Note: the PDK is modified. The flow below ran on ASAP7 with modified .lib files, in which the cells' delays, pin capacitances and power were randomly rescaled. The results are therefore not those of the original ASAP7. The other PDK files (.lef, .gds, wire RC) are unchanged.

**src/rtl/mem_stage_pkg.sv**
```systemverilog
// mem_stage_pkg: AluOpBus encodings, MEM-stage FSM states and shared constants
package mem_stage_pkg;
   localparam logic [31:0] ZeroWord   = 32'h0000_0000;
   localparam logic [7:0]  EXE_NOP_OP = 8'b0000_0000;
   localparam logic [7:0]  EXE_ADD_OP = 8'b0010_0000;
   localparam logic [7:0]  EXE_LB_OP  = 8'b1110_0000;
   localparam logic [7:0]  EXE_LH_OP  = 8'b1110_0001;
   localparam logic [7:0]  EXE_LW_OP  = 8'b1110_0011;
   localparam logic [7:0]  EXE_LBU_OP = 8'b1110_0100;
   localparam logic [7:0]  EXE_LHU_OP = 8'b1110_0101;
   localparam logic [7:0]  EXE_SB_OP  = 8'b1110_1000;
   localparam logic [7:0]  EXE_SH_OP  = 8'b1110_1001;
   localparam logic [7:0]  EXE_SW_OP  = 8'b1110_1011;
   localparam logic [7:0]  EXE_LL_OP  = 8'b1111_0000;
   localparam logic [7:0]  EXE_SC_OP  = 8'b1111_1000;
   typedef enum logic [1:0] {S_IDLE, S_WAIT, S_HOLD} state_t;
endpackage

```
**src/rtl/mem_align.sv**
```systemverilog
// mem_align: big-endian byte-lane steering, store replication, load extension and alignment check
module mem_align
   import mem_stage_pkg::*;
(
   input  logic [7:0]  aluop,
   input  logic [1:0]  addr,
   input  logic [31:0] reg2,
   input  logic [31:0] rdata,
   output logic        mem,
   output logic        we,
   output logic        misalign,
   output logic [3:0]  sel,
   output logic [31:0] wdata,
   output logic [31:0] ldata
);
   logic bop, hop, wop, sx;
   logic [7:0] b;
   logic [15:0] h;
   always_comb begin
      bop = aluop inside {EXE_LB_OP, EXE_LBU_OP, EXE_SB_OP};
      hop = aluop inside {EXE_LH_OP, EXE_LHU_OP, EXE_SH_OP};
      wop = aluop inside {EXE_LW_OP, EXE_SW_OP, EXE_LL_OP, EXE_SC_OP};
      we = aluop inside {EXE_SB_OP, EXE_SH_OP, EXE_SW_OP, EXE_SC_OP};
      sx = aluop inside {EXE_LB_OP, EXE_LH_OP};
      mem = bop | hop | wop;
      misalign = (hop & addr[0]) | (wop & |addr);
      sel = bop ? 4'b1000 >> addr : hop ? (addr[1] ? 4'b0011 : 4'b1100) : wop ? 4'b1111 : 4'b0000;
      wdata = bop ? {4{reg2[7:0]}} : hop ? {2{reg2[15:0]}} : reg2;
      // lane 3 (bits 31:24) sits at byte offset 0
      b = 8'(rdata >> {~addr, 3'b000});
      h = addr[1] ? rdata[15:0] : rdata[31:16];
      ldata = bop ? {{24{sx & b[7]}}, b} : hop ? {{16{sx & h[15]}}, h} : rdata;
   end
endmodule

```
**src/rtl/mem_stage.sv**
```systemverilog
// mem_stage: ToruMIPS MEM stage; ALU pass-through plus request/ack loads and stores with stall and timeout.
// Define LLSC_EN to implement the LLbit with ll/sc semantics; otherwise sc is a nop.
module mem_stage
   import mem_stage_pkg::*;
#(
   parameter int TIMEOUT_CYC = 64
) (
   input  logic        clk,
   input  logic        rst,
   input  logic [7:0]  mem_aluop_i,
   input  logic [31:0] mem_addr_i,
   input  logic [31:0] mem_reg2_i,
   input  logic [4:0]  mem_wd_i,
   input  logic        mem_wreg_i,
   input  logic [31:0] mem_wdata_i,
   input  logic        stall_i,
   input  logic        flush_i,
   input  logic [31:0] dbus_rdata_i,
   input  logic        dbus_ack_i,
   output logic [4:0]  wb_wd_o,
   output logic        wb_wreg_o,
   output logic [31:0] wb_wdata_o,
   output logic        stallreq_o,
   output logic        dbus_req_o,
   output logic        dbus_we_o,
   output logic [31:0] dbus_addr_o,
   output logic [3:0]  dbus_sel_o,
   output logic [31:0] dbus_wdata_o,
   output logic        misalign_o,
   output logic        bus_err_o
);
   state_t state, nxt;
   logic [7:0] cnt, op_q, op;
   logic [31:0] addr_q, reg2_q, hdata, addr, reg2, ldata, wdata;
   logic [4:0] wd_q, hwd, wd;
   logic [3:0] sel;
   logic wreg_q, hwreg, wreg, idle, sc_op, sc_ok, sc_en, go, cmpl, mem, we, mis;
   // while an access is outstanding the op is taken from the issue-time copy
   always_comb begin
      idle = state == S_IDLE;
      op = idle ? mem_aluop_i : op_q;
      addr = idle ? mem_addr_i : addr_q;
      reg2 = idle ? mem_reg2_i : reg2_q;
      wd = idle ? mem_wd_i : wd_q;
      wreg = idle ? mem_wreg_i : wreg_q;
   end
   mem_align u_align (
      .aluop(op), .addr(addr[1:0]), .reg2(reg2), .rdata(dbus_rdata_i),
      .mem(mem), .we(we), .misalign(mis), .sel(sel), .wdata(wdata), .ldata(ldata)
   );
`ifdef LLSC_EN
   logic llbit;
   always_ff @(posedge clk)
      if (rst || flush_i) llbit <= 1'b0;
      else if (cmpl) llbit <= op == EXE_LL_OP ? 1'b1 : sc_op ? 1'b0 : llbit;
   assign sc_ok = llbit;
   assign sc_en = 1'b1;
`else
   assign sc_ok = 1'b0;
   assign sc_en = 1'b0;
`endif
   always_comb begin
      sc_op = op == EXE_SC_OP;
      go = mem & ~mis & ~(sc_op & ~sc_ok);
      nxt = state;
      cmpl = 1'b0;
      dbus_req_o = 1'b0;
      stallreq_o = 1'b0;
      bus_err_o = 1'b0;
      misalign_o = idle & mis;
      wb_wd_o = wd;
      wb_wreg_o = mem ? wreg & ~mis & (sc_op ? sc_en : ~we) : wreg;
      wb_wdata_o = mem ? (sc_op ? {31'b0, sc_ok} : ldata) : mem_wdata_i;
      case (state)
         S_IDLE: if (go) begin
            dbus_req_o = 1'b1;
            cmpl = dbus_ack_i;
            stallreq_o = ~dbus_ack_i;
            nxt = dbus_ack_i ? (stall_i ? S_HOLD : S_IDLE) : S_WAIT;
         end
         S_WAIT: begin
            dbus_req_o = 1'b1;
            cmpl = dbus_ack_i;
            bus_err_o = ~dbus_ack_i & cnt == 8'(TIMEOUT_CYC - 1);
            stallreq_o = ~dbus_ack_i & ~bus_err_o;
            nxt = dbus_ack_i ? (stall_i ? S_HOLD : S_IDLE) : bus_err_o ? S_IDLE : S_WAIT;
            if (bus_err_o) wb_wreg_o = 1'b0;
         end
         default: begin
            wb_wd_o = hwd;
            wb_wreg_o = hwreg;
            wb_wdata_o = hdata;
            if (!stall_i) nxt = S_IDLE;
         end
      endcase
      if (flush_i) begin
         nxt = S_IDLE;
         cmpl = 1'b0;
         dbus_req_o = 1'b0;
         stallreq_o = 1'b0;
         bus_err_o = 1'b0;
         wb_wreg_o = 1'b0;
      end
      if (rst) begin
         nxt = S_IDLE;
         cmpl = 1'b0;
         dbus_req_o = 1'b0;
         stallreq_o = 1'b0;
         bus_err_o = 1'b0;
         misalign_o = 1'b0;
         wb_wd_o = 5'd0;
         wb_wreg_o = 1'b0;
         wb_wdata_o = ZeroWord;
      end
      dbus_we_o = dbus_req_o & we;
      dbus_addr_o = dbus_req_o ? {addr[31:2], 2'b00} : ZeroWord;
      dbus_sel_o = dbus_req_o ? sel : 4'b0000;
      dbus_wdata_o = dbus_req_o ? wdata : ZeroWord;
   end
   always_ff @(posedge clk) begin
      state <= nxt;
      cnt <= state == S_WAIT && nxt == S_WAIT ? cnt + {7'b0, cnt != 8'hFF} : 8'd0;
      if (idle && nxt == S_WAIT) begin
         op_q <= mem_aluop_i;
         addr_q <= mem_addr_i;
         reg2_q <= mem_reg2_i;
         wd_q <= mem_wd_i;
         wreg_q <= mem_wreg_i;
      end
      if (state != S_HOLD && nxt == S_HOLD) begin
         hwd <= wb_wd_o;
         hwreg <= wb_wreg_o;
         hdata <= wb_wdata_o;
      end
   end
endmodule

```
**config.mk**
```make
export PLATFORM = asap7
export DESIGN_NAME = mem_stage
export DESIGN_NICKNAME = d
export VERILOG_FILES = /design/src/rtl/mem_stage_pkg.sv /design/src/rtl/mem_align.sv /design/src/rtl/mem_stage.sv
export SDC_FILE = /design/constraint.sdc
export NUM_CORES = 1
export LEC_CHECK = 0
export ABC_AREA = 1
export BC_NLDM_LIB_FILES = /design/modified/asap7sc7p5t_AO_RVT_FF_nldm_211120.lib /design/modified/asap7sc7p5t_INVBUF_RVT_FF_nldm_220122.lib /design/modified/asap7sc7p5t_OA_RVT_FF_nldm_211120.lib /design/modified/asap7sc7p5t_SIMPLE_RVT_FF_nldm_211120.lib /design/modified/asap7sc7p5t_SEQ_RVT_FF_nldm_220123.lib
export BUFFER_PORTS_ARGS = -buffer_cell BUFx3_ASAP7_75t_R
export CORE_ASPECT_RATIO = 0.9
export CORE_MARGIN = 0.75
export CORE_UTILIZATION = 48
export CORNER = BC
export DETAILED_ROUTE_END_ITERATION = 6
export GPL_TIMING_DRIVEN = 0
export PLACE_DENSITY = 0.74
export SKIP_CTS_REPAIR_TIMING = 1
export SYNTH_ARGS = -nofsm -noshare
export SYNTH_HDL_FRONTEND = slang
export SYNTH_SLANG_ARGS = --single-unit
```
**constraint.sdc**
```tcl
# times in ps, capacitances in fF
create_clock -name clk -period 612 [get_ports clk]
set_input_delay 153 -clock clk [delete_from_list [all_inputs] [get_ports clk]]
set_output_delay 153 -clock clk [all_outputs]
set_load 1 [all_outputs]
```
**asap7_excerpts/config.mk**
```make
# Some lines of asap7/config.mk
# A value set with ?= is a default, which the design's own settings replace.
export DONT_USE_CELLS          = *x1p*_ASAP7* *xp*_ASAP7*
export DONT_USE_CELLS          += SDF* ICG*
export IO_PLACER_H             ?= M4
export IO_PLACER_V             ?= M5
export MIN_ROUTING_LAYER       ?= M2
export MIN_CLK_ROUTING_LAYER   ?= M4
export MAX_ROUTING_LAYER       ?= M7
```
**asap7_excerpts/tech.lef**
```lef
# Some lines of asap7/lef/asap7_tech_1x_201209.lef
LAYER M1
  TYPE ROUTING ;
  DIRECTION VERTICAL ;
  PITCH 0.036 ;
  WIDTH 0.018 ;
END M1
LAYER M2
  TYPE ROUTING ;
  DIRECTION HORIZONTAL ;
  WIDTH 0.018 ;
  PITCH 0.045 0.036 ;
END M2
LAYER M3
  TYPE ROUTING ;
  DIRECTION VERTICAL ;
  PITCH 0.036 ;
  WIDTH 0.018 ;
END M3
LAYER M4
  TYPE ROUTING ;
  DIRECTION HORIZONTAL ;
  PITCH 0.048 ;
  WIDTH 0.024 ;
END M4
LAYER M5
  TYPE ROUTING ;
  DIRECTION VERTICAL ;
  PITCH 0.048 ;
  WIDTH 0.024 ;
END M5
LAYER M6
  TYPE ROUTING ;
  DIRECTION HORIZONTAL ;
  PITCH 0.064 ;
  WIDTH 0.032 ;
END M6
LAYER M7
  TYPE ROUTING ;
  DIRECTION VERTICAL ;
  PITCH 0.064 ;
  WIDTH 0.032 ;
  TYPE ROUTING ;
  DIRECTION VERTICAL ;
END M7
# Some lines of asap7/lef/asap7sc7p5t_28_R_1x_220121a.lef
SITE asap7sc7p5t
  CLASS CORE ;
  SIZE 0.054 BY 0.270 ;
END asap7sc7p5t
```
**asap7_excerpts/setRC.tcl**
```tcl
# Some lines of asap7/setRC.tcl
# kohm/um and fF/um, for estimates until the routed wires are extracted.
set_layer_rc -layer M2 -resistance 4.62311E-02 -capacitance 1.84542E-01
set_layer_rc -layer M3 -resistance 3.63251E-02 -capacitance 1.53955E-01
set_layer_rc -layer M4 -resistance 2.03083E-02 -capacitance 1.89434E-01
set_layer_rc -layer M5 -resistance 1.93005E-02 -capacitance 1.71593E-01
set_layer_rc -layer M6 -resistance 1.18619E-02 -capacitance 1.76146E-01
set_layer_rc -layer M7 -resistance 1.25311E-02 -capacitance 1.47030E-01
set_wire_rc -signal -resistance 3.23151E-02 -capacitance 1.73323E-01
set_wire_rc -clock -resistance 5.13971E-02 -capacitance 1.44549E-01
```
**asap7_excerpts/modified/cells.lib**
```liberty
/* modified .lib (not the original values) */
/* Excerpt of the modified library that the flow read. Cells: for some kinds of gate, the type with
   the most instances after synthesis (run 1). Some cells of the worst setup path after layout (run
   1) are included. Some of that path's arcs have their delay table, with only the index points near
   the path's slews and loads. Further tables are examples, with their first few index points only.
   All files have the units and conditions of the first. Everything else is left out. */
/* /design/modified/asap7sc7p5t_AO_RVT_FF_nldm_211120.lib (modified) */
library (asap7sc7p5t_AO_RVT_FF_nldm_211120) {
  delay_model : table_lookup;
  capacitive_load_unit (1,ff);
  leakage_power_unit : "1pW";
  time_unit : "1ps";
  voltage_unit : "1V";
  nom_voltage : 0.77;
  lu_table_template (delay_template_7x7_x1) {
    variable_1 : input_net_transition;
    variable_2 : total_output_net_capacitance;
  }
  cell (AO21x1_ASAP7_75t_R) {
    area : 0.08748;
    leakage_power () {
      value : 79.5546;
    }
    pin (Y) {
      direction : output;
      function : "(A1 * A2) + (B)";
      timing () {
        related_pin : "A1";
        timing_sense : positive_unate;
        timing_type : combinational;
        cell_rise (delay_template_7x7_x1) {
          index_1 ("5, 10, 20");
          index_2 ("0.72, 1.44");
          values ( \
            "9.59829, 11.369", \
            "10.2817, 12.0553", \
            "11.4133, 13.2193" \
          );
        }
      }
    }
    pin (A1) {
      direction : input;
      capacitance : 0.669609;
      rise_capacitance : 0.669609;
      fall_capacitance : 0.660525;
    }
    pin (A2) {
      direction : input;
      capacitance : 0.684907;
      rise_capacitance : 0.684907;
      fall_capacitance : 0.684721;
    }
    pin (B) {
      direction : input;
      capacitance : 0.68522;
      rise_capacitance : 0.676963;
      fall_capacitance : 0.68522;
    }
  }
}
/* /design/modified/asap7sc7p5t_INVBUF_RVT_FF_nldm_220122.lib (modified) */
library (asap7sc7p5t_INVBUF_RVT_FF_nldm_211120) {
  lu_table_template (delay_template_7x7_x1) {
    variable_1 : input_net_transition;
    variable_2 : total_output_net_capacitance;
  }
  power_lut_template (power_template_7x7_x1) {
    variable_1 : input_transition_time;
    variable_2 : total_output_net_capacitance;
  }
  cell (BUFx2_ASAP7_75t_R) {
    area : 0.0729;
    leakage_power () {
      value : 52.1872;
    }
    pin (Y) {
      direction : output;
      function : "A";
      timing () {
        related_pin : "A";
        timing_sense : positive_unate;
        timing_type : combinational;
        cell_fall (delay_template_7x7_x1) {
          index_1 ("10, 20, 40");
          index_2 ("2.88, 5.76, 11.52, 23.04");
          values ( \
            "12.9338, 15.7735, 20.9784, 31.0836", \
            "15.2845, 18.1262, 23.2995, 33.3992", \
            "18.9475, 21.8861, 27.1273, 37.2398" \
          );
        }
      }
    }
    pin (A) {
      direction : input;
      capacitance : 0.565501;
      rise_capacitance : 0.565501;
      fall_capacitance : 0.565172;
    }
  }
  cell (INVx1_ASAP7_75t_R) {
    area : 0.04374;
    leakage_power () {
      value : 25.7668;
    }
    pin (Y) {
      direction : output;
      function : "!A";
      timing () {
        related_pin : "A";
        timing_sense : negative_unate;
        timing_type : combinational;
        cell_fall (delay_template_7x7_x1) {
          index_1 ("5, 10");
          index_2 ("0.72, 1.44, 2.88");
          values ( \
            "3.19162, 4.33758, 6.61596", \
            "4.01909, 5.39696, 7.7314" \
          );
        }
      }
      internal_power () {
        related_pin : "A";
        rise_power (power_template_7x7_x1) {
          index_1 ("5, 10, 20");
          index_2 ("0.72, 1.44, 2.88");
          values ( \
            "0.110841, 0.114156, 0.116876", \
            "0.106721, 0.108716, 0.110735", \
            "0.10816, 0.10894, 0.10959" \
          );
        }
      }
    }
    pin (A) {
      direction : input;
      capacitance : 0.635856;
      rise_capacitance : 0.635821;
      fall_capacitance : 0.635856;
    }
  }
}
/* /design/modified/asap7sc7p5t_OA_RVT_FF_nldm_211120.lib (modified) */
library (asap7sc7p5t_OA_RVT_FF_nldm_211120) {
  lu_table_template (delay_template_7x7_x1) {
    variable_1 : input_net_transition;
    variable_2 : total_output_net_capacitance;
  }
  power_lut_template (power_template_7x7_x1) {
    variable_1 : input_transition_time;
    variable_2 : total_output_net_capacitance;
  }
  cell (OAI21x1_ASAP7_75t_R) {
    area : 0.11664;
    leakage_power () {
      value : 53.1133;
    }
    pin (Y) {
      direction : output;
      function : "(!A1 * !A2) + (!B)";
      timing () {
        related_pin : "A2";
        timing_sense : negative_unate;
        timing_type : combinational;
        cell_fall (delay_template_7x7_x1) {
          index_1 ("10, 20, 40");
          index_2 ("0.72, 1.44");
          values ( \
            "3.94234, 4.82881", \
            "4.68471, 5.68635", \
            "5.6943, 6.93162" \
          );
        }
      }
      internal_power () {
        related_pin : "B";
        when : "(!A1 * A2)";
        rise_power (power_template_7x7_x1) {
          index_1 ("5, 10, 20");
          index_2 ("0.72, 1.44");
          values ( \
            "0.264515, 0.26963", \
            "0.258388, 0.261474", \
            "0.258461, 0.260803" \
          );
        }
      }
    }
    pin (A1) {
      direction : input;
      capacitance : 1.06572;
      rise_capacitance : 1.06572;
      fall_capacitance : 1.05343;
    }
    pin (A2) {
      direction : input;
      capacitance : 0.927871;
      rise_capacitance : 0.926745;
      fall_capacitance : 0.927871;
    }
    pin (B) {
      direction : input;
      capacitance : 1.18585;
      rise_capacitance : 1.18531;
      fall_capacitance : 1.18585;
    }
  }
}
/* /design/modified/asap7sc7p5t_SIMPLE_RVT_FF_nldm_211120.lib (modified) */
library (asap7sc7p5t_SIMPLE_RVT_FF_nldm_250407) {
  lu_table_template (delay_template_7x7) {
    variable_1 : input_net_transition;
    variable_2 : total_output_net_capacitance;
  }
  cell (AND2x2_ASAP7_75t_R) {
    area : 0.08748;
    cell_leakage_power : 48.4364;
    leakage_power () {
      value : 48.4364;
    }
    pin (Y) {
      direction : output;
      function : "(A * B)";
      timing () {
        related_pin : "B";
        timing_sense : positive_unate;
        timing_type : combinational;
        cell_rise (delay_template_7x7) {
          index_1 ("10, 20, 40");
          index_2 ("1.44, 2.88, 5.76");
          values ( \
            "9.44437, 10.9197, 13.4752", \
            "11.0177, 12.4922, 15.0599", \
            "13.098, 14.6023, 17.1999" \
          );
        }
      }
    }
    pin (A) {
      direction : input;
      capacitance : 0.429801;
      rise_capacitance : 0.429801;
      fall_capacitance : 0.421219;
    }
    pin (B) {
      direction : input;
      capacitance : 0.438528;
      rise_capacitance : 0.437866;
      fall_capacitance : 0.438528;
    }
  }
  cell (NAND2x1_ASAP7_75t_R) {
    area : 0.08748;
    cell_leakage_power : 79.5949;
    leakage_power () {
      value : 79.5949;
    }
    pin (Y) {
      direction : output;
      function : "(!A) + (!B)";
      timing () {
        related_pin : "A";
        timing_sense : negative_unate;
        timing_type : combinational;
        cell_rise (delay_template_7x7) {
          index_1 ("5, 10");
          index_2 ("2.88, 5.76, 11.52");
          values ( \
            "8.18958, 12.7771, 21.8887", \
            "9.19608, 13.8005, 22.9231" \
          );
        }
      }
    }
    pin (A) {
      direction : input;
      capacitance : 0.820025;
      rise_capacitance : 0.820025;
      fall_capacitance : 0.794436;
    }
    pin (B) {
      direction : input;
      capacitance : 0.821218;
      rise_capacitance : 0.819994;
      fall_capacitance : 0.821218;
    }
  }
  cell (NOR2x1_ASAP7_75t_R) {
    area : 0.08748;
    cell_leakage_power : 29.8174;
    leakage_power () {
      value : 29.8174;
    }
    pin (Y) {
      direction : output;
      function : "(!A * !B)";
      timing () {
        related_pin : "B";
        timing_sense : negative_unate;
        timing_type : combinational;
        cell_rise (delay_template_7x7) {
          index_1 ("10, 20");
          index_2 ("1.44, 2.88");
          values ( \
            "6.12956, 8.6097", \
            "7.73663, 10.6395" \
          );
        }
      }
    }
    pin (A) {
      direction : input;
      capacitance : 0.795291;
      rise_capacitance : 0.768508;
      fall_capacitance : 0.795291;
    }
    pin (B) {
      direction : input;
      capacitance : 0.806059;
      rise_capacitance : 0.806059;
      fall_capacitance : 0.804628;
    }
  }
  cell (OR4x1_ASAP7_75t_R) {
    area : 0.10206;
    cell_leakage_power : 40.2912;
    leakage_power () {
      value : 40.2912;
    }
    pin (Y) {
      direction : output;
      function : "(A) + (B) + (C) + (D)";
      timing () {
        related_pin : "A";
        timing_sense : positive_unate;
        timing_type : combinational;
        cell_rise (delay_template_7x7) {
          index_1 ("5, 10");
          index_2 ("0.72, 1.44, 2.88");
          values ( \
            "7.65252, 9.23256, 12.1958", \
            "8.74593, 10.3279, 13.2998" \
          );
        }
      }
    }
    pin (A) {
      direction : input;
      capacitance : 0.518975;
      rise_capacitance : 0.518975;
      fall_capacitance : 0.51775;
    }
    pin (B) {
      direction : input;
      capacitance : 0.48478;
      rise_capacitance : 0.475694;
      fall_capacitance : 0.48478;
    }
    pin (C) {
      direction : input;
      capacitance : 0.483744;
      rise_capacitance : 0.473736;
      fall_capacitance : 0.483744;
    }
    pin (D) {
      direction : input;
      capacitance : 0.49805;
      rise_capacitance : 0.487169;
      fall_capacitance : 0.49805;
    }
  }
  cell (TIELOx1_ASAP7_75t_R) {
    area : 0.04374;
    cell_leakage_power : 1.61329;
    leakage_power () {
      value : 1.61329;
    }
    pin (L) {
      direction : output;
      function : "0";
    }
  }
  cell (XOR2x2_ASAP7_75t_R) {
    area : 0.16038;
    cell_leakage_power : 127.753;
    leakage_power () {
      value : 127.753;
    }
    pin (Y) {
      direction : output;
      function : "(A * !B) + (!A * B)";
      timing () {
        related_pin : "A";
        timing_sense : non_unate;
        timing_type : combinational;
        cell_rise (delay_template_7x7) {
          index_1 ("5, 10");
          index_2 ("1.44, 2.88");
          values ( \
            "22.5321, 25.0538", \
            "23.9633, 26.4891" \
          );
        }
      }
    }
    pin (A) {
      direction : input;
      capacitance : 0.985868;
      rise_capacitance : 0.909532;
      fall_capacitance : 0.985868;
    }
    pin (B) {
      direction : input;
      capacitance : 1.07092;
      rise_capacitance : 1.07092;
      fall_capacitance : 1.06445;
    }
  }
}
/* /design/modified/asap7sc7p5t_SEQ_RVT_FF_nldm_220123.lib (modified) */
library (asap7sc7p5t_SEQ_RVT_FF_nldm_220123) {
  lu_table_template (delay_template_7x7) {
    variable_1 : input_net_transition;
    variable_2 : total_output_net_capacitance;
  }
  power_lut_template (passive_power_template_7x1) {
    variable_1 : input_transition_time;
  }
  cell (DFFHQNx1_ASAP7_75t_R) {
    area : 0.2916;
    leakage_power () {
      value : 129.6;
    }
    pin (QN) {
      direction : output;
      function : "IQN";
      timing () {
        related_pin : "CLK";
        timing_sense : non_unate;
        timing_type : rising_edge;
        cell_rise (delay_template_7x7) {
          index_1 ("5, 10, 20");
          index_2 ("0.72, 1.44");
          values ( \
            "33.0798, 36.3445", \
            "34.6212, 37.8469", \
            "37.1339, 40.4005" \
          );
        }
      }
    }
    pin (CLK) {
      direction : input;
      capacitance : 0.386287;
      rise_capacitance : 0.382912;
      fall_capacitance : 0.386287;
      internal_power () {
        when : "(!D * !QN)";
        fall_power (passive_power_template_7x1) {
          index_1 ("5, 10, 20");
          values ( \
            "0.547454, 0.543034, 0.539102" \
          );
        }
      }
    }
    pin (D) {
      direction : input;
      capacitance : 0.459799;
      rise_capacitance : 0.459799;
      fall_capacitance : 0.458249;
    }
    ff (IQN,IQNN) {
      clocked_on : "CLK";
      next_state : "!D";
    }
  }
}
```
# results with the modified .lib
### Yosys cells after proc, flatten, opt, wreduce, memory -nomap -nowiden

Cells that the tools add are included.

| word-level totals | value |
|---|---|
| flip-flop bits (word level) | 126 |
| logic and storage cells | 111 |

| operators by class | value |
|---|---|
| add/sub/neg operators | 1 |
| equality and inequality tests | 16 |
| shift operators | 2 |
| muxes and demuxes | 50 |
| bitwise operators | 21 |
| reduce and logical (&&, ||, !) cells | 11 |

Operator list:

| operator | count |
|---|---|
| 32-bit two-way mux | 12 |
| 8-bit equality test, second input constant | 10 |
| 32-bit by 5-bit >> shifter with 8-bit output | 1 |
| 4-bit two-way mux | 5 |
| 1-bit two-way mux | 17 |
| 16-bit two-way mux | 1 |
| 5-bit two-way mux | 3 |
| 2-bit two-way mux | 7 |
| 1-bit bitwise AND | 12 |
| 8-bit by 1-bit adder with 8-bit output | 1 |
| 8-bit by 6-bit equality test with 1-bit output, second input constant | 1 |
| 8-bit two-way mux | 1 |
| 8-bit inequality test, second input constant | 1 |
| 4-bit nonzero test | 2 |
| 1-bit case mux with 2 select lines | 3 |
| 3-bit nonzero test | 2 |
| 1-bit inverter | 5 |
| 2-bit by 1-bit equality test with 1-bit output, second input constant | 2 |
| 2-bit case mux with 2 select lines | 1 |
| 2-bit OR reduction | 2 |
| 4-bit by 2-bit >> shifter with 4-bit output, first input constant | 1 |
| 1-bit logical AND | 3 |
| 1-bit bitwise OR | 3 |
| 2-bit equality test, second input constant | 1 |
| 4 further kinds | 4 |

### Logic depth before layout (Yosys ltp)

Gate-level depths: netlist (run 1).

| logic depth | value |
|---|---|
| word-level depth | 15 |
| depth in mapped cells | 19 |

### Cells and area by module

Synthesis (run 1) repeated with hierarchy kept, for this count alone.

| unflattened totals | value |
|---|---|
| cell total of the unflattened synthesis | 1546 |
| area total of the unflattened synthesis | 156.691 um^2 |

Modules (own cells, without submodules):

| module | instances | cells each | area an instance (um^2) |
|---|---|---|---|
| mem_stage | 1 | 1219 | 125.446 |
| mem_align | 1 | 327 | 31.245 |

### Least setup slack after synthesis (run 1)

OpenSTA, ideal clock, no wires.

| timing | value |
|---|---|
| path kind | input-to-output |
| start | input port mem_aluop_i[0] |
| end | output port wb_wdata_o[22] |
| arrival | 278.8 ps |
| required time | 459.0 ps |
| setup slack | 180.2 ps |
| stages | 15 |
| path buffers | 3 |
| cell sequence | INVx1 > NAND3x1 > NAND2x1 > BUFx2 > NOR2x1 > AND2x2 > BUFx2 > AND2x2 > NAND2x1 > NAND2x1 > BUFx3 > OAI21x1 > NAND2x1 > NAND2x1 > INVx1 |

| on the way | value |
|---|---|
| cells in the longest elaborated chain, start to end | 10 |
| elaborated cells between the ends (all ways) | 25 |
| classes of those cells | eq/ne: 10; mux: 7; bitwise: 4; reduce/logical: 4 |

RTL lines:

| what | line | source |
|---|---|---|
| start: declaration | mem_stage.sv:10 | `input logic [7:0] mem_aluop_i,` |
| 8-bit two-way mux (*) | mem_stage.sv:41 | `op = idle ? mem_aluop_i : op_q;` |
| 8-bit equality test (on tied branches) | mem_align.sv:20, mem_align.sv:24, mem_align.sv:21 |  |
| 2-bit nonzero test | mem_align.sv:24 | `sx = aluop inside {EXE_LB_OP, EXE_LH_OP};` |
| 1-bit bitwise AND | mem_align.sv:32 | `ldata = bop ? {{24{sx & b[7]}}, b} : hop ? {{16{sx & h[15]}}, h} : rdata;` |
| 32-bit two-way mux (2 in a row) | mem_align.sv:32 |  |
| 32-bit two-way mux | mem_stage.sv:73 | `wb_wdata_o = mem ? (sc_op ? {31'b0, sc_ok} : ldata) : mem_wdata_i;` |
| 32-bit two-way mux (*) | mem_stage.sv:73 |  |
| 32-bit two-way mux (*) | mem_stage.sv:74 | `case (state)` |
| 32-bit two-way mux (*) | mem_stage.sv:104 | `if (rst) begin` |
| end: declaration | mem_stage.sv:22 | `output logic [31:0] wb_wdata_o,` |

Mark *: on every way between the ends. The rest lies on a longest branch, timed or not.

### Worst setup path in the final report (run 1)

| timing | value |
|---|---|
| start | input port mem_aluop_i[0] |
| end | output port wb_wdata_o[26] |

The elaborated chain is that of the path after synthesis.

### The excerpt's cells in the synthesized netlist (run 1)

Instances and area:

| cell | count | total area (um^2) |
|---|---|---|
| INVx1 | 369 | 16.140 |
| OAI21x1 | 285 | 33.242 |
| AO21x1 | 170 | 14.872 |
| NOR2x1 | 145 | 12.685 |
| DFFHQNx1 | 126 | 36.742 |
| NAND2x1 | 122 | 10.673 |
| BUFx2 | 59 | 4.301 |
| AND2x2 | 41 | 3.587 |
| XOR2x2 | 4 | 0.642 |
| OR4x1 | 2 | 0.204 |
| TIELOx1 | 1 | 0.044 |
| other types (20) | 119 | 14.755 |
| total | 1443 | 147.885 |

### Worst setup path after layout (run 1), arc by arc

With extracted wires. A load is pins plus wire; the timer also models wire resistance, so a delay can differ from the table's value at that load.

| launch | value |
|---|---|
| path kind | input-to-output |
| arrival at the input port | 153.0 ps |

Arc by arc:

| cell | arc | transitions | input wire delay (ps) | input transition (ps) | load capacitance (fF) | cell delay (ps) | output arrival (ps) |
|---|---|---|---|---|---|---|---|
| BUFx3 | A -> Y | rise -> rise | 0.1 | 0.3 | 1.93 | 8.0 | 161.1 |
| INVx1 | A -> Y | rise -> fall | 0.1 | 5.5 | 2.42 | 5.9 | 167.1 |
| NAND3x1 | A -> Y | fall -> rise | 0.1 | 9.5 | 0.87 | 5.4 | 172.7 |
| NAND2x1 | B -> Y | rise -> fall | 0.0 | 9.4 | 3.09 | 6.5 | 179.2 |
| BUFx2 | A -> Y | fall -> fall | 0.6 | 10.7 | 7.42 | 16.5 | 196.4 |
| NOR2x1 | B -> Y | fall -> rise | 0.2 | 17.7 | 2.15 | 8.7 | 205.2 |
| AND2x2 | B -> Y | rise -> rise | 0.0 | 11.9 | 0.58 | 8.9 | 214.1 |
| BUFx2 | A -> Y | rise -> rise | 0.0 | 3.5 | 10.77 | 17.5 | 231.6 |
| AND2x2 | B -> Y | rise -> rise | 1.2 | 28.8 | 2.00 | 12.4 | 245.2 |
| NAND2x1 | B -> Y | rise -> fall | 0.2 | 6.4 | 0.87 | 3.4 | 248.9 |
| NAND2x1 | A -> Y | fall -> rise | 0.1 | 4.6 | 8.33 | 16.0 | 264.9 |
| BUFx3 | A -> Y | rise -> rise | 1.5 | 34.8 | 10.94 | 20.2 | 286.6 |
| OAI21x1 | A2 -> Y | rise -> fall | 1.8 | 20.9 | 0.92 | 5.0 | 293.4 |
| NAND2x1 | B -> Y | fall -> rise | 0.1 | 8.5 | 0.91 | 4.7 | 298.1 |
| NAND2x1 | B -> Y | rise -> fall | 0.1 | 6.2 | 2.20 | 5.1 | 303.3 |
| INVx1 | A -> Y | fall -> rise | 0.1 | 7.7 | 0.77 | 4.1 | 307.5 |
| BUFx3 | A -> Y | rise -> rise | 0.1 | 4.9 | 1.14 | 8.4 | 316.0 |

| end of the path | value |
|---|---|
| arrival | 316.1 ps |
| required time | 459.0 ps |
| setup slack | 142.9 ps |

# results with the modified .lib
==> metrics.csv, run 1 <==
stage,metric,value,unit
routing,viasPerCell,6.67,
clock_network,cts_sinks,126,
worst_setup_path,path_buf_inv,7,
synth,ys_async_sr_fraction,0,
synth,synth_top_area_frac,0.248,
worst_setup_path,crit_chain,BUFx3 > INVx1 > NAND3x1 > NAND2x1 > BUFx2 > NOR2x1 > AND2x2 > BUFx2 > AND2x2 > NAND2x1 > NAND2x1 > BUFx3 > OAI21x1 > NAND2x1 > NAND2x1 > INVx1 > BUFx3,
routing,wl,3690,µm
grt,grt_usage,0.124,
worst_setup_path,critPathRequiredTime,459,ps
job,drv_cap,0,
final_layout,layout.area.seq,36.7,µm²
worst_setup_path,start_kind,input pin,
timing,slew_viol_final,0,
clock_network,cts_made_buffers,17,
routing,drc,0,
synth,synth.area.top_cells,"DFFHQNx1, OAI21x1, INVx1",
floorplan,start_util,0.486,
routing,first_pass_iters,4,
floorplan,die_h,18.2,µm
placement,gp_congestion,0.603,
worst_setup_path,crit_arrival,316,ps
synth,synthCells,1443,
final_layout,multi_input_area,86.4,µm²
worst_setup_path,r2r_slack,387,ps
clock_network,clockBufferDepth,2,
clock_network,path_clk_slew,9,ps
timing,fin_skew,3.06,ps
placement,postPlaceCellArea,174,µm²
timing,fin_ws,143,ps
synth,ys_warn_count,1,
worst_setup_path,path_delay_family,buffers and inverters,
final_layout,fin_util,0.590,
routing,wl_m2,1390,µm
final_layout,fillerInstances,1758,
timing,final.min_clock_period,469,ps
floorplan,die_w,20.0,µm
final_layout,syn_to_final_growth,21.4,%
timing,slew_headroom,0.873,
grt,grt_pass1_wl,5730,µm
synth,synth_area_leader_cell,DFFHQNx1,
grt,grt_overflow,0,
grt,grt_pass1_vias,11700,
timing,tightest_slew,40.6,ps
clock_network,cts_max_level,4,
placement,hpwl,2960,µm
outcome,status,finished clean,
worst_setup_path,path_max_fanout,10,
placement,port_buffers,254,
floorplan,dieArea,363,µm²
floorplan,num_rows,61,
worst_setup_path,max_stage_delay,20,ps
routing,drtIter0Drc,144,
pwr,ir_drop,0.00202,V
timing,period_share,0.766,
worst_setup_path,slowest_stage,BUFx3,
final_layout,insertedDiodeCount,0,
routing,m4_length,470,µm
synth,synth_top_flop_cell,DFFHQNx1,
timing,finalSetupViolations,0,
synth,synth_seq_cells,126,
min_path,hold_class,flop to flop,
final_layout,drive_above_1_share,0.262,
routing,wl_per_cell,1.99,µm
synth,avgSynthCellArea,0.102,µm²
worst_setup_path,critPathCaptureType,output pin,
pwr,leakage,85.3,nW
final_layout,design_area,179,µm²
timing,hold_viol_final,0,
clock_network,root_buffer,BUFx4,
synth,syn_area,148,µm²
timing,grt_setup_unrepaired,no,
timing,timing.fmax,2130,MHz
synth,synth_cell_types,31,
floorplan,io_pins,258,
timing,fin_setup_tns,0,ps
grt,grt_max_degree,17,
routing,vias,12400,
clock_network,clock_latency,45,ps
worst_setup_path,critical_path.most_common_cell,NAND2x1,
clock_network,cts_tree,built,
final_layout,nNetsFinal,1864,
pwr,p_per_area,4430,mW/mm²
routing,drtAntennaViolNets,0,
placement,place_ws,145,ps
routing,wl_m3,1720,µm
synth,ys_seq_area_frac,0.248,
worst_setup_path,crit_type,input pin to output pin,
floorplan,core-area,304,µm²
## where the power goes
| part | internal (W) | leakage [nW] | switching, W |
|---|---|---|---|
| clock | 0.000173 | 3.25 | 0.000134 |
| sequential | 0.000283 | 17.6 | 0.0000153 |
| combinational | 0.0000738 | 64.4 | 0.000117 |
| total | 0.000529 | 85.3 | 0.000266 |
## worst reg2reg max path, delay by kind of cell (launching register included)
family / cells / stage delay (ps)
simple gates: 9 / 71
compound gates: 5 / 38
flops: 1 / 38
buf+inv: 4 / 68
## flip-flops by register name (all words and copies together) (netlist names)
register / flops
cnt: 8
reg2_q: 32
wd_q: 5
hwreg: 1
hdata: 32
state: 2
wreg_q: 1
op_q: 8
addr_q: 32
hwd: 5
## synth_stat cells, drive strengths merged (3+ instances only)
library cell and number:
BUF 93, OA21 6, AO21 170, DFFHQN 126, AOI21 7, AND3 6, NAND2 131, AO22 19
OA211 7, INV 374, NAND3 11, NOR2 147, XOR2 4, AND2 41, NOR3 3, AND4 3
AOI22 3, OAI21 285
## worst paths after layout
kind,from,to,cells after the start
max,mem_aluop_i[0],wb_wdata_o[26],17
min reg2reg,op_q[5]$_DFFE_PP_,op_q[5]$_DFFE_PP_,1
max reg2reg,state[1]$_DFF_P_,reg2_q[30]$_DFFE_PP_,18
min,op_q[5]$_DFFE_PP_,op_q[5]$_DFFE_PP_,1
## routing by layer
metal	global-route usage	up-vias	share of wire
M1	-	4983	-
M2	0.289	6425	0.38
M3	0.245	792	0.47
M4	0.0443	153	0.13
M5	0.0232	0	0.029
M6	0	0	0
M7	0	-	0
## final cells by class
cell class | instances | area share
Inverter | 374 | 0.0917
Tap cell | 122 | 0.0198
Clock inverter | 11 | 0.00699
Buffer | 93 | 0.0459
Tie cell | 2 | 0.000487
Timing Repair Buffer | 254 | 0.124
Multi-Input combinational cell | 849 | 0.481
Clock buffer | 21 | 0.0251
Sequential cell | 126 | 0.205
## through the flow
stage          hold slack, ps  power [W]  std cells
6_report                 29.6   0.000795       1852
5_1_grt                  30.9   0.000822       1852
4_1_cts                  29.4   0.000799       1852
3_5_place_dp             28.9   0.000494       1820
3_3_place_gp             28.9   0.000491       1820
2_1_floorplan            28.0   0.000440       1444
## logic make-up (layout without fill, tap and decap cells)
kind of cell / after synthesis / count (layout) / synth area share
AOI/OAI and AO/OA: 500 / 500 / 0.364
and+or+nand+nor: 345 / 345 / 0.216
DFF: 126 / 126 / 0.248
xor gates and xnor gates: 4 / 4 / 0.00434
other: 1 / 2 / 0.000296
buffers and inverters: 467 / 753 / 0.167
## layout by cell type (no fill, tap or decap), drive strengths merged, types with 3 or more instances in the layout
cell    count
BUF       368
AOI22       3
AO21      170
NAND2     131
AND3        6
OAI21     285
AOI21       7
NAND3      11
OA211       7
DFFHQN    126
AO22       19
OA21        6
AND2       41
XOR2        4
INV       384
NOR2      147
AND4        3
NOR3        3
(Power assumes the default switching activity.)
==> inputs of run 2 (changes only) <==
ABC_AREA = 0   (was 1)
PLACE_DENSITY = 0.75   (was 0.74)
clock period = 470 ps   (was 612 ps; I/O delays follow)
# results with the modified .lib
==> run 2 against run 1 <==
  * Via count decreased by 0.66%
  * Critical path type unchanged
  * Sequential power increased by 44%
  * Largest power group unchanged
  * Combinational power increased by 43%
  * Global-route usage increased by 1.2 points
  * First-iteration DRC count increased by 150%
  * Clock skew increased by 0.18 ps
==> metrics.csv, run 2 <==
stage,metric,value,unit
timing,tightest_slew,54.1,ps
job,drv_cap,0,
pwr,leakage,84.7,nW
floorplan,die_h,17.3,µm
placement,port_buffers,254,
synth,synth_top_flop_cell,DFFHQNx1,
synth,synth.area.top_cells,"DFFHQNx1, OA21x2, OA211x2",
timing,fin_skew,3.25,ps
outcome,status,finished clean,
routing,vias,12300,
grt,grt_pass1_wl,5730,µm
floorplan,die_w,19.1,µm
timing,fin_ws,55.1,ps
final_layout,final_common_cell,BUFx3,
clock_network,cts_max_level,4,
pwr,ir_drop,0.00308,V
timing,fin_hold_ws,32.0,ps
floorplan,dieArea,331,µm²
synth,syn_area,134,µm²
synth,yosys.area_share.simple,0.199,
synth,synth_cell_types,39,
final_layout,mostFrequentLayoutCells,"BUFx3, BUFx2, OA21x2",
routing,wl,3800,µm
timing,grt_setup_unrepaired,no,
clock_network,path_clk_slew,9,ps
floorplan,num_rows,58,
routing,drc,0,
grt,grt_usage,0.135,
worst_setup_path,slowest_stage,AOI221x1,
clock_network,cts_tree,built,
routing,wl_per_cell,2.43,µm
synth,ys_seq_area_frac,0.274,
synth,ys_async_sr_fraction,0,
floorplan,core-area,275,µm²
floorplan,start_util,0.487,
synth,synth_area_leader_cell,DFFHQNx1,
synth,synth_compound_area_frac,0.401,
final_layout,drive_above_1_share,0.553,
synth,yosysMostFrequentCell,BUFx2,
timing,slew_viol_final,0,
worst_setup_path,critPathCaptureType,output pin,
synth,synth_seq_cells,126,
worst_setup_path,start_kind,input pin,
worst_setup_path,critPathRequiredTime,353,ps
synth,synth_top_area_frac,0.274,
final_layout,nNetsFinal,1583,
placement,place_ws,57.8,ps
floorplan,io_pins,258,
worst_setup_path,critical_path.most_common_cell,BUFx3,
final_layout,fin_util,0.604,
timing,finalSetupViolations,0,
clock_network,clock_latency,46,ps
worst_setup_path,crit_arrival,297,ps
final_layout,insertedDiodeCount,0,
clock_network,clockBufferDepth,2,
timing,fin_setup_tns,0,ps
timing,timing.fmax,2410,MHz
grt,grt_overflow,0,
placement,hpwl,2940,µm
synth,synthXorXnorAreaFrac,0.00120,
pwr,p_per_area,6920,mW/mm²
worst_setup_path,crit_type,input pin to output pin,
placement,gp_congestion,0.590,
routing,drtIter0Drc,353,
pwr,power,0.00115,W
final_layout,largest_registers,"addr_q (32), hdata (32), reg2_q (32)",
timing,final.min_clock_period,415,ps
routing,drtAntennaViolNets,0,
worst_setup_path,crit_chain,BUFx3 > AO21x1 > OR2x2 > BUFx2 > AOI221x1 > AND4x1 > OA211x2 > BUFx2 > BUFx3 > AO221x1 > AND2x2 > BUFx3,
grt,grt_max_degree,17,
min_path,hold_class,flop to flop,
synth,ys_warn_count,1,
timing,period_share,0.883,
synth,synthCells,1162,
worst_setup_path,max_stage_delay,26,ps
synth,netlist_top_cells_count,"BUFx2, OA21x2, AO21x1",
routing,first_pass_iters,4,
routing,viasPerCell,7.84,
worst_setup_path,path_buf_inv,5,
synth,avgSynthCellArea,0.115,µm²
synth,synth_comb_area_leader,compound AO/OA/AOI/OAI gates,
clock_network,cts_made_buffers,17,
timing,slew_headroom,0.831,
clock_network,cts_sinks,126,
timing,hold_viol_final,0,
worst_setup_path,path_max_fanout,10,
worst_setup_path,path_delay_family,compound AO/OA/AOI/OAI gates,
synth,synth_fa_ha_area_frac,0,
clock_network,root_buffer,BUFx4,
grt,grt_pass1_vias,11000,
final_layout,syn_to_final_growth,24.0,%
[run 2: logic make-up (layout without fill, tap and decap cells)]
group,count (synthesis),count (layout)
other,1,2
AOI/OAI and AO/OA,475,475
and+or+nand+nor,293,293
DFF,126,126
buffers and inverters,266,552
xor gates and xnor gates,1,1
[run 2: worst paths after layout]
kind / to / slack [ps] / depth (start not counted) / startpoint
hold / removal: op_q[5]$_DFFE_PP_ / 32 / 1 / op_q[5]$_DFFE_PP_
hold reg to reg: op_q[5]$_DFFE_PP_ / 32 / 1 / op_q[5]$_DFFE_PP_
setup reg to reg: reg2_q[23]$_DFFE_PP_ / 229 / 11 / state[1]$_DFF_P_
setup / recovery: wb_wdata_o[24] / 55 / 12 / mem_aluop_i[2]
[run 2: layout make-up]
cell class                      instances  area [µm²]
Fill cell                            1533         109
Multi-Input combinational cell        769        80.5
Sequential cell                       126        36.7
Timing Repair Buffer                  254        22.2
Buffer                                155        11.8
Clock buffer                           25        5.69
Inverter                              111        4.86
Tap cell                              116        3.38
Clock inverter                          7       0.816
Tie cell                                2      0.0875
[run 2: metrics by stage]
stage,cells,instance area (µm²)
floorplan,1163,134
global placement,1533,160
detailed placement,1533,160
CTS,1565,166
global route,1565,166
finish,1565,166
[run 2: metal layers]
metal,up-vias,wire (µm),GRT usage
M7,-,0,0
M6,0,7,0.00209
M2,6435,1420,0.327
M4,165,560,0.0539
M5,6,124,0.0335
M1,4628,-,-
M3,1037,1680,0.250
[run 2: report_power, final]
group | switching, W | internal [W] | total, W
Clock | 0.000167 | 0.000278 | 0.000444
Sequential | 0.0000353 | 0.000394 | 0.000430
Combinational | 0.000128 | 0.000146 | 0.000274
Total | 0.000330 | 0.000819 | 0.00115
==> inputs of run 3 (changes only) <==
CELL_PAD_IN_SITES_DETAIL_PLACEMENT = 0   (was default)
CELL_PAD_IN_SITES_GLOBAL_PLACEMENT = 2   (was default)
CORE_UTILIZATION = 34   (was 48)
GPL_TIMING_DRIVEN = default   (was 0)
PLACE_DENSITY = 0.84   (was 0.75)
# results with the modified .lib
==> run 3 against run 2 <==
  * Count of clock-buffer cells in the layout fell by 1
  * First-iteration DRC count fell by 6.8%
  * Register-to-register slack got worse by 83 ps
  * Total power fell by 1.8%
  * Final cell count fell by 7.5%
  * Fmax fell by 6.5%
==> metrics.csv, run 3 (synthesized netlist as in run 2, its figures left out) <==
stage,metric,value,unit
final_layout,mostFrequentLayoutCells,"BUFx3, OA21x2, AO21x1",
final_layout,final_common_cell,BUFx3,
timing,fin_ws,26.3,ps
clock_network,cts_made_buffers,17,
min_path,hold_path_depth,1,
floorplan,core-area,389,µm²
grt,grt_usage,0.100,
final_layout,insertedDiodeCount,0,
final_layout,design_area,156,µm²
placement,postPlaceCellArea,150,µm²
placement,gp_congestion,0.573,
clock_network,clockBufferDepth,2,
worst_setup_path,r2r_cells,9,
outcome,status,finished clean,
clock_network,root_buffer,BUFx4,
timing,hold_viol_final,0,
grt,grt_overflow,0,
routing,viasPerCell,7.89,
final_layout,fillerInstances,1998,
timing,finalSetupViolations,0,
routing,drc,0,
timing,period_share,0.944,
timing,grt_setup_unrepaired,no,
final_layout,multi_input_area,80.5,µm²
timing,fin_skew,4.54,ps
clock_network,cts_tree,built,
worst_setup_path,critPathCaptureType,output pin,
worst_setup_path,crit_type,flop to output pin,
timing,timing.fmax,2250,MHz
timing,slew_headroom,0.428,
placement,hpwl,2780,µm
placement,port_buffers,255,
pwr,leakage,78.2,nW
worst_setup_path,path_max_fanout,68,
timing,fin_setup_tns,0,ps
timing,slew_viol_final,0,
pwr,p_per_area,7240,mW/mm²
worst_setup_path,crit_chain,BUFx3 > AND2x4 > OR5x1 > AOI22x1 > OR3x1 > AND3x1 > OA211x2 > OA211x2 > BUFx3,
floorplan,die_h,20.3,µm
final_layout,nNetsFinal,1443,
clock_network,cts_sinks,126,
clock_network,cts_max_level,4,
pwr,ir_drop,0.00308,V
timing,fin_hold_ws,32.1,ps
floorplan,die_w,22.4,µm
clock_network,path_clk_slew,8,ps
floorplan,num_rows,69,
placement,place_ws,40.6,ps
floorplan,io_pins,258,
floorplan,start_util,0.344,
worst_setup_path,slowest_stage,OR5x1,
grt,grt_pass1_wl,5730,µm
final_layout,largest_registers,"addr_q (32), hdata (32), reg2_q (32)",
timing,tightest_slew,183,ps
clock_network,clock_latency,48,ps
final_layout,syn_to_final_growth,16.4,%
worst_setup_path,start_kind,flop,
floorplan,dieArea,456,µm²
routing,first_pass_iters,4,
routing,vias,11400,
min_path,hold_class,flop to flop,
timing,final.min_clock_period,444,ps
job,drv_cap,0,
routing,drtAntennaViolNets,0,
grt,grt_pass1_vias,10200,
grt,grt_max_degree,76,
worst_setup_path,crit_arrival,326,ps
worst_setup_path,critPathRequiredTime,353,ps
routing,wl_per_cell,2.69,µm
routing,drtIter0Drc,329,
routing,wl,3900,µm
worst_setup_path,max_stage_delay,48,ps
final_layout,drive_above_1_share,0.505,
final_layout,layout.area.seq,36.7,µm²
[run 3: worst max-delay path, delay by kind of cell, from the launching register on]
family                 cells  cell delay [ps]
AND/OR/NAND/NOR            4              104
AO/OA/AOI/OAI              3               71
flip-flops                 1               43
buffers and inverters      2               31
[run 3: through the flow]
step	power (W)	utilization	cells
after detailed placement	0.000699	0.384	1415
after global routing	0.00117	0.400	1447
final	0.00113	0.400	1447
after floorplan	0.000634	-	1163
after CTS	0.00114	0.400	1447
after global placement	0.000697	0.384	1415
[run 3: cell type report]
| class | instances | share of cell area |
|---|---|---|
| inverter | 111 | 0.0312 |
| clock buffer | 24 | 0.0350 |
| timing repair buffer | 269 | 0.151 |
| multi-input combinational | 769 | 0.516 |
| sequential | 126 | 0.236 |
| clock inverter | 8 | 0.00440 |
| tap | 138 | 0.0258 |
| tie | 2 | 0.000561 |
[run 3: where the power goes]
part	switching (W)	internal, W	total [W]
combinational	0.000124	0.000140	0.000264
clock	0.000166	0.000268	0.000434
sequential	0.0000348	0.000395	0.000429
[run 3: layer usage]
| layer | vias to the layer above | wire [µm] | global-route usage | share of wire |
|---|---|---|---|---|
| M7 | - | 0 | 0 | 0 |
| M6 | 0 | 0 | 0 | 0 |
| M5 | 2 | 189 | 0.0334 | 0.048 |
| M4 | 173 | 398 | 0.0410 | 0.10 |
| M3 | 733 | 1700 | 0.177 | 0.44 |
| M2 | 6161 | 1610 | 0.244 | 0.41 |
| M1 | 4348 | - | - | - |
[run 3: worst paths after layout]
kind	start	to	slack [ps]
worst max-delay path	state[1]$_DFF_P_	dbus_addr_o[23]	26
worst min register to register	op_q[5]$_DFFE_PP_	op_q[5]$_DFFE_PP_	32
worst max register to register	state[1]$_DFF_P_	wd_q[1]$_DFFE_PP_	145
worst min-delay path	op_q[5]$_DFFE_PP_	op_q[5]$_DFFE_PP_	32
